--- src/rtl/apb_bus_master.sv ---
// APB initiator: converts single-beat requests into SETUP/ACCESS transfers on a
// two-slave peripheral bus, with address decode, PREADY timeout and response pulse.
module apb_bus_master #(
  parameter int unsigned ADDR_W  = 8,
  parameter int unsigned DATA_W  = 8,
  parameter int unsigned TIMEOUT = 16
) (
  input  logic              clk,
  input  logic              rst_n,
  input  logic              req_valid,
  output logic              req_ready,
  input  logic              req_write,
  input  logic [ADDR_W-1:0] req_addr,
  input  logic [DATA_W-1:0] req_wdata,
  output logic              rsp_valid,
  output logic [DATA_W-1:0] rsp_rdata,
  output logic              rsp_err,
  output logic [ADDR_W-1:0] PADDR,
  output logic [1:0]        PSEL,
  output logic              PENABLE,
  output logic              PWRITE,
  output logic [DATA_W-1:0] PWDATA,
  input  logic [DATA_W-1:0] PRDATA0,
  input  logic              PREADY0,
  input  logic              PSLVERR0,
  input  logic [DATA_W-1:0] PRDATA1,
  input  logic              PREADY1,
  input  logic              PSLVERR1
);

  typedef enum logic [1:0] {StIdle, StSetup, StAccess, StResp} state_e;

  localparam logic [7:0] TimeoutLast = 8'(TIMEOUT - 1);

  state_e            state;
  logic [7:0]        cnt;
  logic [1:0]        region;
  logic              sel_ready;
  logic              sel_err;
  logic [DATA_W-1:0] sel_rdata;

  assign region = req_addr[ADDR_W-1 -: 2];

  // Only the slave currently selected is observed; the other is ignored.
  always_comb begin
    sel_ready = PREADY0;
    sel_err   = PSLVERR0;
    sel_rdata = PRDATA0;
    if (PSEL[1]) begin
      sel_ready = PREADY1;
      sel_err   = PSLVERR1;
      sel_rdata = PRDATA1;
    end
  end

  always_ff @(posedge clk or negedge rst_n) begin
    if (!rst_n) begin
      state     <= StIdle;
      cnt       <= '0;
      req_ready <= 1'b1;
      rsp_valid <= 1'b0;
      rsp_rdata <= '0;
      rsp_err   <= 1'b0;
      PADDR     <= '0;
      PSEL      <= '0;
      PENABLE   <= 1'b0;
      PWRITE    <= 1'b0;
      PWDATA    <= '0;
    end else begin
      case (state)
        StIdle: begin
          if (req_valid) begin
            PWRITE    <= req_write;
            PADDR     <= req_addr;
            PWDATA    <= req_wdata;
            req_ready <= 1'b0;
            if (region[1]) begin
              // Unmapped region: respond with an error without touching the bus.
              state     <= StResp;
              rsp_valid <= 1'b1;
              rsp_err   <= 1'b1;
              rsp_rdata <= '0;
            end else begin
              state <= StSetup;
              PSEL  <= region[0] ? 2'b10 : 2'b01;
            end
          end
        end
        StSetup: begin
          PENABLE <= 1'b1;
          cnt     <= '0;
          state   <= StAccess;
        end
        StAccess: begin
          if (sel_ready) begin
            state     <= StResp;
            rsp_valid <= 1'b1;
            rsp_err   <= sel_err;
            rsp_rdata <= (!PWRITE && !sel_err) ? sel_rdata : '0;
            PSEL      <= '0;
            PENABLE   <= 1'b0;
          end else if (cnt == TimeoutLast) begin
            state     <= StResp;
            rsp_valid <= 1'b1;
            rsp_err   <= 1'b1;
            rsp_rdata <= '0;
            PSEL      <= '0;
            PENABLE   <= 1'b0;
          end else begin
            cnt <= cnt + 8'd1;
          end
        end
        StResp: begin
          rsp_valid <= 1'b0;
          req_ready <= 1'b1;
          state     <= StIdle;
        end
        default: state <= StIdle;
      endcase
    end
  end

endmodule

--- config.mk ---
export PLATFORM = ihp-sg13g2
export DESIGN_NAME = apb_bus_master
export DESIGN_NICKNAME = d
export VERILOG_FILES = /design/src/rtl/apb_bus_master.sv
export SDC_FILE = /design/constraint.sdc
export NUM_CORES = 1
export LEC_CHECK = 0
export BUFFER_PORTS_ARGS = -buffer_cell sg13g2_buf_1
export CORE_MARGIN = 20
export CORE_UTILIZATION = 25
export CTS_BUF_LIST = sg13g2_buf_4 sg13g2_buf_8
export DETAILED_ROUTE_END_ITERATION = 12
export GPL_TIMING_DRIVEN = 1
export PLACE_DENSITY_LB_ADDON = 0.2
export SLEW_MARGIN = 20
export SYNTH_ARGS = -nofsm -noshare
export SYNTH_HDL_FRONTEND = slang
export SYNTH_SLANG_ARGS = --single-unit
--- constraint.sdc ---
create_clock -name clk -period 1.2 [get_ports clk]
set_input_delay 0.24 -clock clk [delete_from_list [all_inputs] [get_ports clk]]
set_output_delay 0.24 -clock clk [all_outputs]
set_load 0.1 [all_outputs]
* Word level (Yosys, flattened, before mapping)
Index checks and enable logic that the tools add are counted. W data, S select, Z words.
Word-level totals: bits in registers 41
Cells by class: reduce and logical (&&, ||, !) cells 16, muxes and demuxes 35, $add $sub $neg 1, eq/ne operators 10
Operators by type and width (count):
- $mux W8 | 8
- $pmux W8 S2 | 2
- $mux W2 | 9
- $reduce_and A4 Y1 | 3
- $mux W1 | 10
- $ne A2 B2 Y1 const B | 5
- $add A8 B1 Y8 const B | 1
- $eq A8 B4 Y1 const B | 1
- $pmux W2 S4 | 1
- $reduce_and A2 Y1 | 4
- $pmux W1 S2 | 3
- $reduce_bool A2 Y1 | 3
- $eq A2 B2 Y1 const B | 2
- $pmux W2 S2 | 1
- $ne A3 B3 Y1 const B | 1
- $pmux W1 S3 | 1
- $reduce_and A3 Y1 | 1
- $reduce_bool A3 Y1 | 1
- $eq A2 B1 Y1 const B | 1
- $logic_not A1 Y1 | 2
- $logic_not A2 Y1 | 1
- $logic_and A1 B1 Y1 | 1

* Longest topological paths before layout
Gate-level depths: netlist of run 1.
word-level depth 6, gate-level depth with buffers 6, gate-level depth less buffers 4

* Worst setup path before layout of run 1
OpenSTA, ideal clock, no wires.
kind register to register, start register PSEL[1], end register cnt[7], slack -0.068 ns, stages on the path, launching flop included 6, arrival 1.143 ns, path buffers 1, clock period less this slack 1.268 ns, cells stage by stage dfrbpq_1 > nand2b_1 > a221oi_1 > buf_2 > nand3b_1 > nand3_1
Between the ends: longest elaborated chain between the ends 3
RTL lines:
- from (decl) | line 19 | output logic [1:0] PSEL,
- from (signal assigned) | line 85 | PSEL <= region[0] ? 2'b10 : 2'b01;
- $mux W1 | line 49 | if (PSEL[1]) begin
- $ne A2 B2 Y1 (no source line)
- $reduce_and A3 Y1 (no source line)
- to (signal assigned) | line 110 | cnt <= cnt + 8'd1;
- to (decl) | line 36 | logic [7:0] cnt;
No other way between the ends. A chain may end at the register's enable or synchronous reset.

* Worst setup path after layout of run 1
start register cnt[2], end register rsp_err
Between the ends: longest elaborated chain between the ends 3
RTL lines:
- $eq A8 B4 Y1 | line 102 | end else if (cnt == TimeoutLast) begin
- $ne A3 B3 Y1 (no source line)
- $reduce_and A4 Y1 (no source line)
- to (signal assigned) | line 98 | rsp_err <= sel_err;
- to (decl) | line 17 | output logic rsp_err,
No other way between the ends.

==> metrics.txt, run 1 <==
WL/cell=26.9 um; Final min period=1.10 ns; Hold Path Class=in2reg; FF+latch count, synth=41; Clock Pin Slew Worst Setup and Hold Paths=0.05 ns; placed cells=262; worst path arrival time=1.20 ns; IO Port Bufs=70; leakage=575 nW; FF-to-FF path depth=6; net count after synthesis=216; Fin. Hold Viols=0; crit-path max cell delay=0.23 ns; Gate power share=45.5%; core region area=13300 um2; Sequential Power Share=44.6%; Die X-Extent=157 um; # setup viols final=0; WHS Path Cells=2; CP required=1.30 ns; worst r2r src=cnt[2]; H-tree depth=3; Tapcells=0; DRT Wirelength=7.49 mm; via/cell ratio=5.33; PD cells=1450 nW/um2; WS Path Type=reg2reg; Tcrit/Tclk final=91.8%; grt ovf=0; DRC violations left=0; Clock Power Share=9.8%; I/O pins=71; Cell Area, Synth=3450 um2; CTS Buffer Depth=2; max-fanout violation count=0; GRT Util Overall=4.30%; Slowest-stage cell, CP=dfrbpq_1; final net count=314; Synth cell types=27; final std cell area, no fill=4330 um2; CP Capture Type=flop; Pins Over Slew Limit=0; FF-to-FF setup slack=0.1 ns; Worst Hold Path EP=PWDATA[7]; Psw=2.67 mW; overall power=6.29 mW; CTS Hold Bufs=0; post-route ant nets=0; Clock Skew=0.00556 ns; Non-Filler Instances=279; vias after detailed routing=1488; Setup TNS=0 ns; Initial Util=25.9%; vias in the first global route=1666; die area=24800 um2; Die H=157 um; Peak VDD IR=0.00721 V; Post-Syn Area per Cell=19.6 um2; num rows=30; post-DP HPWL=6.03 mm; largest net degree at the start of global routing=9; Area growth syn-to-layout=25.8%; Post-Synthesis Cells=176; R2R Path End=rsp_err; MaxCap Viol Count=0; critical path's top delay family=simple AND/OR/NAND/NOR gates; Ant. Diodes=0; RSZ-0062 raised after global routing=no; GPL Wtd Cong=0.507; # fillers=900; actual slew at the worst max-slew pin=0.426 ns; post-place instance area=4140 um2; WP buf/inv=2; CTS buffer count=9; layout cell share with drive strength beyond 1=16.1%; Ys Warns=1; initial antenna violation count=0; CTS root buf=buf_4; Slew headroom=83.0%; Seq/Total Area, Yosys=58.3%; crit start category=flop; DRT iter0 DRCs=57; critical path peak fanout=5; first-pass GRT wire length=11.4 mm; Hold Crit Start=req_wdata[7]; CTS tree=done; switching share of total power=42.4%; Peak Freq=908 MHz; First-pass DRT Iterations=3; clock sink total=41; Clock Latency Late Sink=0.23 ns; Int Power=3.63 mW; Critical Path, Cell by Cell=and4_1 -> a221oi_1 -> buf_2 -> buf_1 -> or2_1 -> a22oi_1; status=finished, final reports clean
==> cells in the mapped netlist <==
| master | n | share of area [%] |
|---|---|---|
| dfrbpq_1 | 41 | 58 |
| o21ai_1 | 23 | 6.1 |
| mux2_1 | 19 | 10 |
| a21oi_1 | 13 | 3.4 |
| and2_1 | 13 | 3.4 |
| nand2_1 | 12 | 2.5 |
| inv_1 | 10 | 1.6 |
| nand2b_1 | 6 | 1.6 |
| nand3b_1 | 6 | 2.2 |
| a21o_1 | 4 | 1.5 |
| buf_2 | 4 | 1.1 |
| buf_1 | 3 | 0.63 |
| or2_1 | 3 | 0.79 |
| nand3_1 | 2 | 0.53 |
| nand4_1 | 2 | 0.63 |
| nor2_1 | 2 | 0.42 |
| nor3_1 | 2 | 0.53 |
| nor4_1 | 2 | 0.63 |
| a221oi_1 | 1 | 0.42 |
| a22oi_1 | 1 | 0.31 |
| and4_1 | 1 | 0.42 |
| buf_4 | 1 | 0.42 |
| buf_8 | 1 | 0.68 |
| nand2b_2 | 1 | 0.42 |
| nor3_2 | 1 | 0.47 |
| nor4_2 | 1 | 0.63 |
| xor2_1 | 1 | 0.42 |
==> cell type report <==
type                            count  area, um2  share of cell area, %
Inverter                           10       54.4                   1.26
Sequential cell                    41       2010                   46.4
Timing Repair Buffer               96        802                   18.5
Clock inverter                      7       38.1                  0.879
Clock buffer                        9        131                   3.02
Multi-Input combinational cell    116       1300                   29.9
==> worst max path at each step <==
stage,slack (ns),cells after the start,endpoint,from
after floorplan,0.08,5,cnt[7],PSEL[1]
after global placement,0.05,6,rsp_rdata[2],PREADY0
after detailed placement,0.04,6,rsp_rdata[4],PREADY0
after CTS,0.07,5,rsp_err,cnt[4]
after global routing,0.01,6,rsp_err,cnt[3]
final,0.1,6,rsp_err,cnt[2]
==> cells in the final DEF, fill, tap and decap left out, types with 2 or more instances in the layout <==
cell type	instances
inv_1	17
buf_8	3
mux2_1	19
a21o_1	4
a21oi_1	13
buf_2	27
buf_1	65
nand2b_1	6
nand4_1	2
nor2_1	2
dfrbpq_1	40
or2_1	3
nand3b_1	6
nand3_1	2
nand2_1	12
nor3_1	2
buf_4	10
and2_1	13
o21ai_1	23
nor4_2	2
==> power groups by stage <==
| stage | logic (mW) | registers (mW) | clock network, mW |
|---|---|---|---|
| 4_1_cts | 2.90 | 2.82 | 0.648 |
| 5_1_grt | 3.05 | 2.86 | 0.705 |
| 3_3_place_gp | 2.89 | 2.84 | 0 |
| 6_report | 2.86 | 2.81 | 0.619 |
| 3_5_place_dp | 2.89 | 2.84 | 0 |
| 2_1_floorplan | 0.810 | 4.29 | 0 |
==> state kept, by name (all words and copies together), names as in the netlist <==
name / cells
PADDR: 8
PENABLE: 1
PSEL: 2
PWDATA: 8
PWRITE: 1
cnt: 8
req_ready: 1
rsp_err: 1
rsp_rdata: 8
rsp_valid: 1
state: 2
==> per-layer routing <==
layer	global-route usage, %	vias up	wire (um)
Metal4	0	0	6
Metal5	0	-	0
Metal2	11.3	639	4450
Metal3	6.48	4	3030
Metal1	-	845	-
==> cell families (layout without fill, tap and decap cells) <==
kind of cell              count (synthesis)  in the layout  synth area share [%]
buffers and inverters                    19            122                  4.37
DFF                                      41             41                  58.3
and+or+nand+nor                          54             54                  15.2
xor gates and xnor gates                  1              1                 0.421
muxes                                    19             19                  10.0
AOI/OAI and AO/OA                        42             42                  11.7
==> stage by stage <==
step | hold slack (ns) | setup slack (ns) | utilization [%]
after global routing | 0.162 | 0.00980 | 32.6
after floorplan | 0.281 | 0.0840 | -
after detailed placement | 0.283 | 0.0420 | 31.2
after global placement | 0.280 | 0.0531 | 31.2
after CTS | 0.182 | 0.0657 | 32.5
final | 0.197 | 0.0981 | 32.6
==> repair_timing <==
action,4_1_cts,5_1_grt
setup buffers,0,1
setup endpoints to repair,0,14
resized for setup,0,2
==> worst register-to-register path: stages, from the launching register on <==
cell and delay, ns:
dfrbpq_1 0.23, and4_1 0.22, a221oi_1 0.09, buf_2 0.11, buf_1 0.11, or2_1 0.14, a22oi_1 0.08
Power figures use the tool's default switching activity.
==> inputs of run 2 (changes only) <==
Settings changed: CORE_UTILIZATION 25 to 51.
==> metrics.txt, run 2 (synthesis results as in run 1) <==
DRT Wirelength=6.85 mm; layout cell share with drive strength beyond 1=14.1%; Clock Latency Late Sink=0.22 ns; IO Port Bufs=70; worst path arrival time=1.22 ns; post-route ant nets=0; RSZ-0062 raised after global routing=no; CP Capture Type=flop; # fillers=340; H-tree depth=3; vias after detailed routing=1521; MaxCap Viol Count=0; most frequent cells in the layout=buf_1, dfrbpq_1, o21ai_1, buf_2, mux2_1; leakage=159 nW; CTS root buf=buf_4; core region area=6480 um2; post-DP HPWL=5.56 mm; PD cells=1460 nW/um2; First-pass DRT Iterations=4; Hold Path Class=in2reg; vias in the first global route=1527; post-place instance area=4110 um2; Setup TNS=0 ns; Clock Skew=0.00523 ns; Psw=2.66 mW; Tapcells=0; Clock Power Share=9.7%; CTS Hold Bufs=0; final net count=311; overall power=6.25 mW; status=finished, final reports clean; footprint of the multi-input gates=1290 um2; DRC violations left=0; max-fanout violation count=0; first-pass GRT wire length=10.2 mm; Die X-Extent=122 um; commonest non-fill, non-tap cell in the layout=buf_1; die area=14900 um2; clock sink total=41; WS Path Type=reg2reg; CTS tree=done; Tcrit/Tclk final=93.2%; Fin. Hold Viols=0; # resized after CTS=0; CP required=1.30 ns; Gate power share=45.1%; actual slew at the worst max-slew pin=0.425 ns; DRT iter0 DRCs=82; Initial Util=53.2%; Die H=122 um; Ant. Diodes=0; via/cell ratio=5.51; # setup viols final=0; Sequential Power Share=45.2%; # Post-CTS Setup Buffers=0; critical path peak fanout=8; I/O pins=71; num rows=21; initial antenna violation count=0; Sequential Area=2010 um2; grt ovf=0; GPL Wtd Cong=0.562; Int Power=3.59 mW; WL/cell=24.8 um; CTS Buffer Depth=2; GRT Util Overall=6.47%; largest net degree at the start of global routing=9; Pins Over Slew Limit=0; Peak Freq=894 MHz; Final min period=1.12 ns; switching share of total power=42.6%; crit start category=flop; Clock Pin Slew Worst Setup and Hold Paths=0.04 ns; Slew headroom=83.0%; final std cell area, no fill=4280 um2; CTS buffer count=9; Peak VDD IR=0.0196 V; Area growth syn-to-layout=24.1%
-- run 2: cell count changes in the layout (fill, tap and decap cells not counted), sizes merged --
cell	before	now
buf	105	102
-- run 2: power groups by stage --
stage | clock, mW | sequential [mW] | combinational (mW)
final | 0.606 | 2.83 | 2.82
after global routing | 0.671 | 2.88 | 2.95
after CTS | 0.618 | 2.83 | 2.84
after detailed placement | 0 | 2.85 | 2.84
after global placement | 0 | 2.84 | 2.81
after floorplan | 0 | 4.29 | 0.810
-- run 2: worst paths after layout --
check,start,end,slack [ns],cells after the start
min,req_addr[1],PADDR[1],0.20,2
max reg2reg,cnt[4],cnt[1],0.08,6
max,cnt[4],cnt[1],0.08,6
min in group asynchronous,rst_n,PWDATA[5],0.33,1
min reg2reg,rsp_valid,rsp_valid,0.29,2
max in group asynchronous,rst_n,rsp_rdata[1],0.58,3
-- run 2: layout make-up --
cell class	instances	area share (%)
clock buffer	9	3.05
sequential	41	47.0
inverter	10	1.27
clock inverter	7	0.891
timing repair buffer	93	17.7
multi-input combinational	116	30.1
-- run 2: routing by layer --
layer   wire (um)  GRT usage (%)
Metal3       2720           9.08
Metal5          3              0
Metal4        104              0
Metal2       4020           17.9
-- run 2: worst max-delay path, cell delays in order (launching register included) --
cell and delay [ns]:
dfrbpq_1 0.20, nor4_1 0.24, a221oi_1 0.14, buf_2 0.15, buf_8 0.10, a21o_1 0.12
o21ai_1 0.04
-- run 2: per-stage QoR --
stage / hold WS [ns] / setup slack [ns] / std cells / util, %
floorplan: 0.281 / 0.0840 / 176 / -
global placement: 0.279 / 0.0953 / 260 / 63.4
detailed placement: 0.281 / 0.0675 / 260 / 63.4
CTS: 0.193 / 0.101 / 276 / 66.0
global route: 0.182 / 0.00759 / 276 / 66.0
finish: 0.200 / 0.0820 / 276 / 66.0
==> inputs of run 3 (changes only) <==
Settings changed: CORE_UTILIZATION 51 to 52.
==> metrics.txt, run 3 (synthesis results as in run 1) <==
status=finished, final reports clean; overall power=6.19 mW; Worst Hold Path EP=PWDATA[2]; critical path's top delay family=compound AO/OA/AOI/OAI gates; PD cells=1470 nW/um2; commonest non-fill, non-tap cell in the layout=buf_1; RSZ-0062 raised after global routing=no; IO Port Bufs=70; max-fanout violation count=0; grt ovf=0; MaxCap Viol Count=0; final net count=308; Peak VDD IR=0.0101 V; Peak Freq=915 MHz; # resized after CTS=0; Final min period=1.09 ns; WS Path Type=reg2reg; first-pass GRT wire length=10.0 mm; Initial Util=56.2%; critical path peak fanout=8; GRT Util Overall=6.44%; die area=14700 um2; # Post-CTS Setup Buffers=0; Slew headroom=83.0%; Clock Skew=0.00404 ns; Clock Pin Slew Worst Setup and Hold Paths=0.04 ns; Ant. Diodes=0; leakage=142 nW; Critical Path, Cell by Cell=or2_1 -> a221oi_1 -> buf_2 -> buf_2 -> o21ai_1 -> o21ai_1; worst path arrival time=1.19 ns; Die X-Extent=121 um; # setup viols final=0; Slowest-stage cell, CP=dfrbpq_2; most frequent cells in the layout=buf_1, dfrbpq_1, buf_2; Tcrit/Tclk final=91.0%; FF-to-FF setup slack=0.11 ns; core region area=6130 um2; GPL Wtd Cong=0.532; H-tree depth=3; Fin. Hold Viols=0; crit start category=flop; CTS Hold Bufs=0; DRT iter0 DRCs=55; Die H=121 um; I/O pins=71; CTS tree=done; CTS root buf=buf_4; clock sink total=41; Pins Over Slew Limit=0; Hold Crit Start=req_wdata[2]; CP required=1.29 ns; initial antenna violation count=0; DRC violations left=0; post-route ant nets=0; WL/cell=24.4 um; Setup TNS=0 ns; WHS Path Cells=2; CP Capture Type=flop; FF-to-FF path depth=6; Hold WS=0.201 ns; Tapcells=0; post-DP HPWL=5.45 mm; vias in the first global route=1568; CTS buffer count=9; via/cell ratio=5.51; setup ws final=0.107 ns; R2R Path End=rsp_rdata[7]; DRT Wirelength=6.66 mm; final core occ=68.8%; First-pass DRT Iterations=4; vias after detailed routing=1503; worst r2r src=PSEL[1]; layout cell share with drive strength beyond 1=14.7%; num rows=20; WP buf/inv=2; largest net degree at the start of global routing=9; CTS Buffer Depth=2; Area growth syn-to-layout=22.5%; Clock Latency Late Sink=0.22 ns; dpl ws=0.0399 ns; crit-path max cell delay=0.23 ns; Hold Path Class=in2reg; # fillers=302; actual slew at the worst max-slew pin=0.427 ns
run 3: cell types whose count changed in the layout (fill, tap and decap cells not counted):
| cell | before | now |
|---|---|---|
| buf_1 | 67 | 63 |
| buf_2 | 23 | 27 |
| buf_4 | 10 | 9 |
| buf_8 | 2 | 0 |
run 3: stage by stage:
step / instances / instance area, um2
global placement: 257 / 4050
detailed placement: 257 / 4050
finish: 273 / 4220
global route: 273 / 4220
CTS: 273 / 4220
floorplan: 176 / 3450
run 3: layer usage:
metal | wire length [um] | global-route usage [%]
Metal2 | 3630 | 15.8
Metal3 | 2920 | 10.6
Metal4 | 115 | 0
Metal5 | 0 | 0
run 3: power breakdown:
group	switching, mW	internal, mW	total, mW
Combinational	2.10	0.658	2.76
Clock	0.308	0.293	0.601
Sequential	0.217	2.61	2.83
Total	2.63	3.56	6.19
run 3: how the worst max path moves through the flow:
stage,from,to,slack (ns),cells after the start
4_1_cts,PSEL[1],rsp_rdata[7],0.10,6
3_5_place_dp,PREADY0,rsp_rdata[2],0.04,7
3_3_place_gp,PREADY0,rsp_rdata[2],0.07,7
2_1_floorplan,PSEL[1],cnt[7],0.08,5
5_1_grt,PSEL[1],rsp_rdata[7],0.03,6
6_report,PSEL[1],rsp_rdata[7],0.11,6
run 3: layout make-up:
cell class	instances	area (um2)	share of cell area, %
Clock buffer	9	131	3.09
Clock inverter	7	38.1	0.902
Inverter	10	54.4	1.29
Multi-Input combinational cell	116	1290	30.5
Sequential cell	41	2010	47.6
Timing Repair Buffer	90	702	16.6
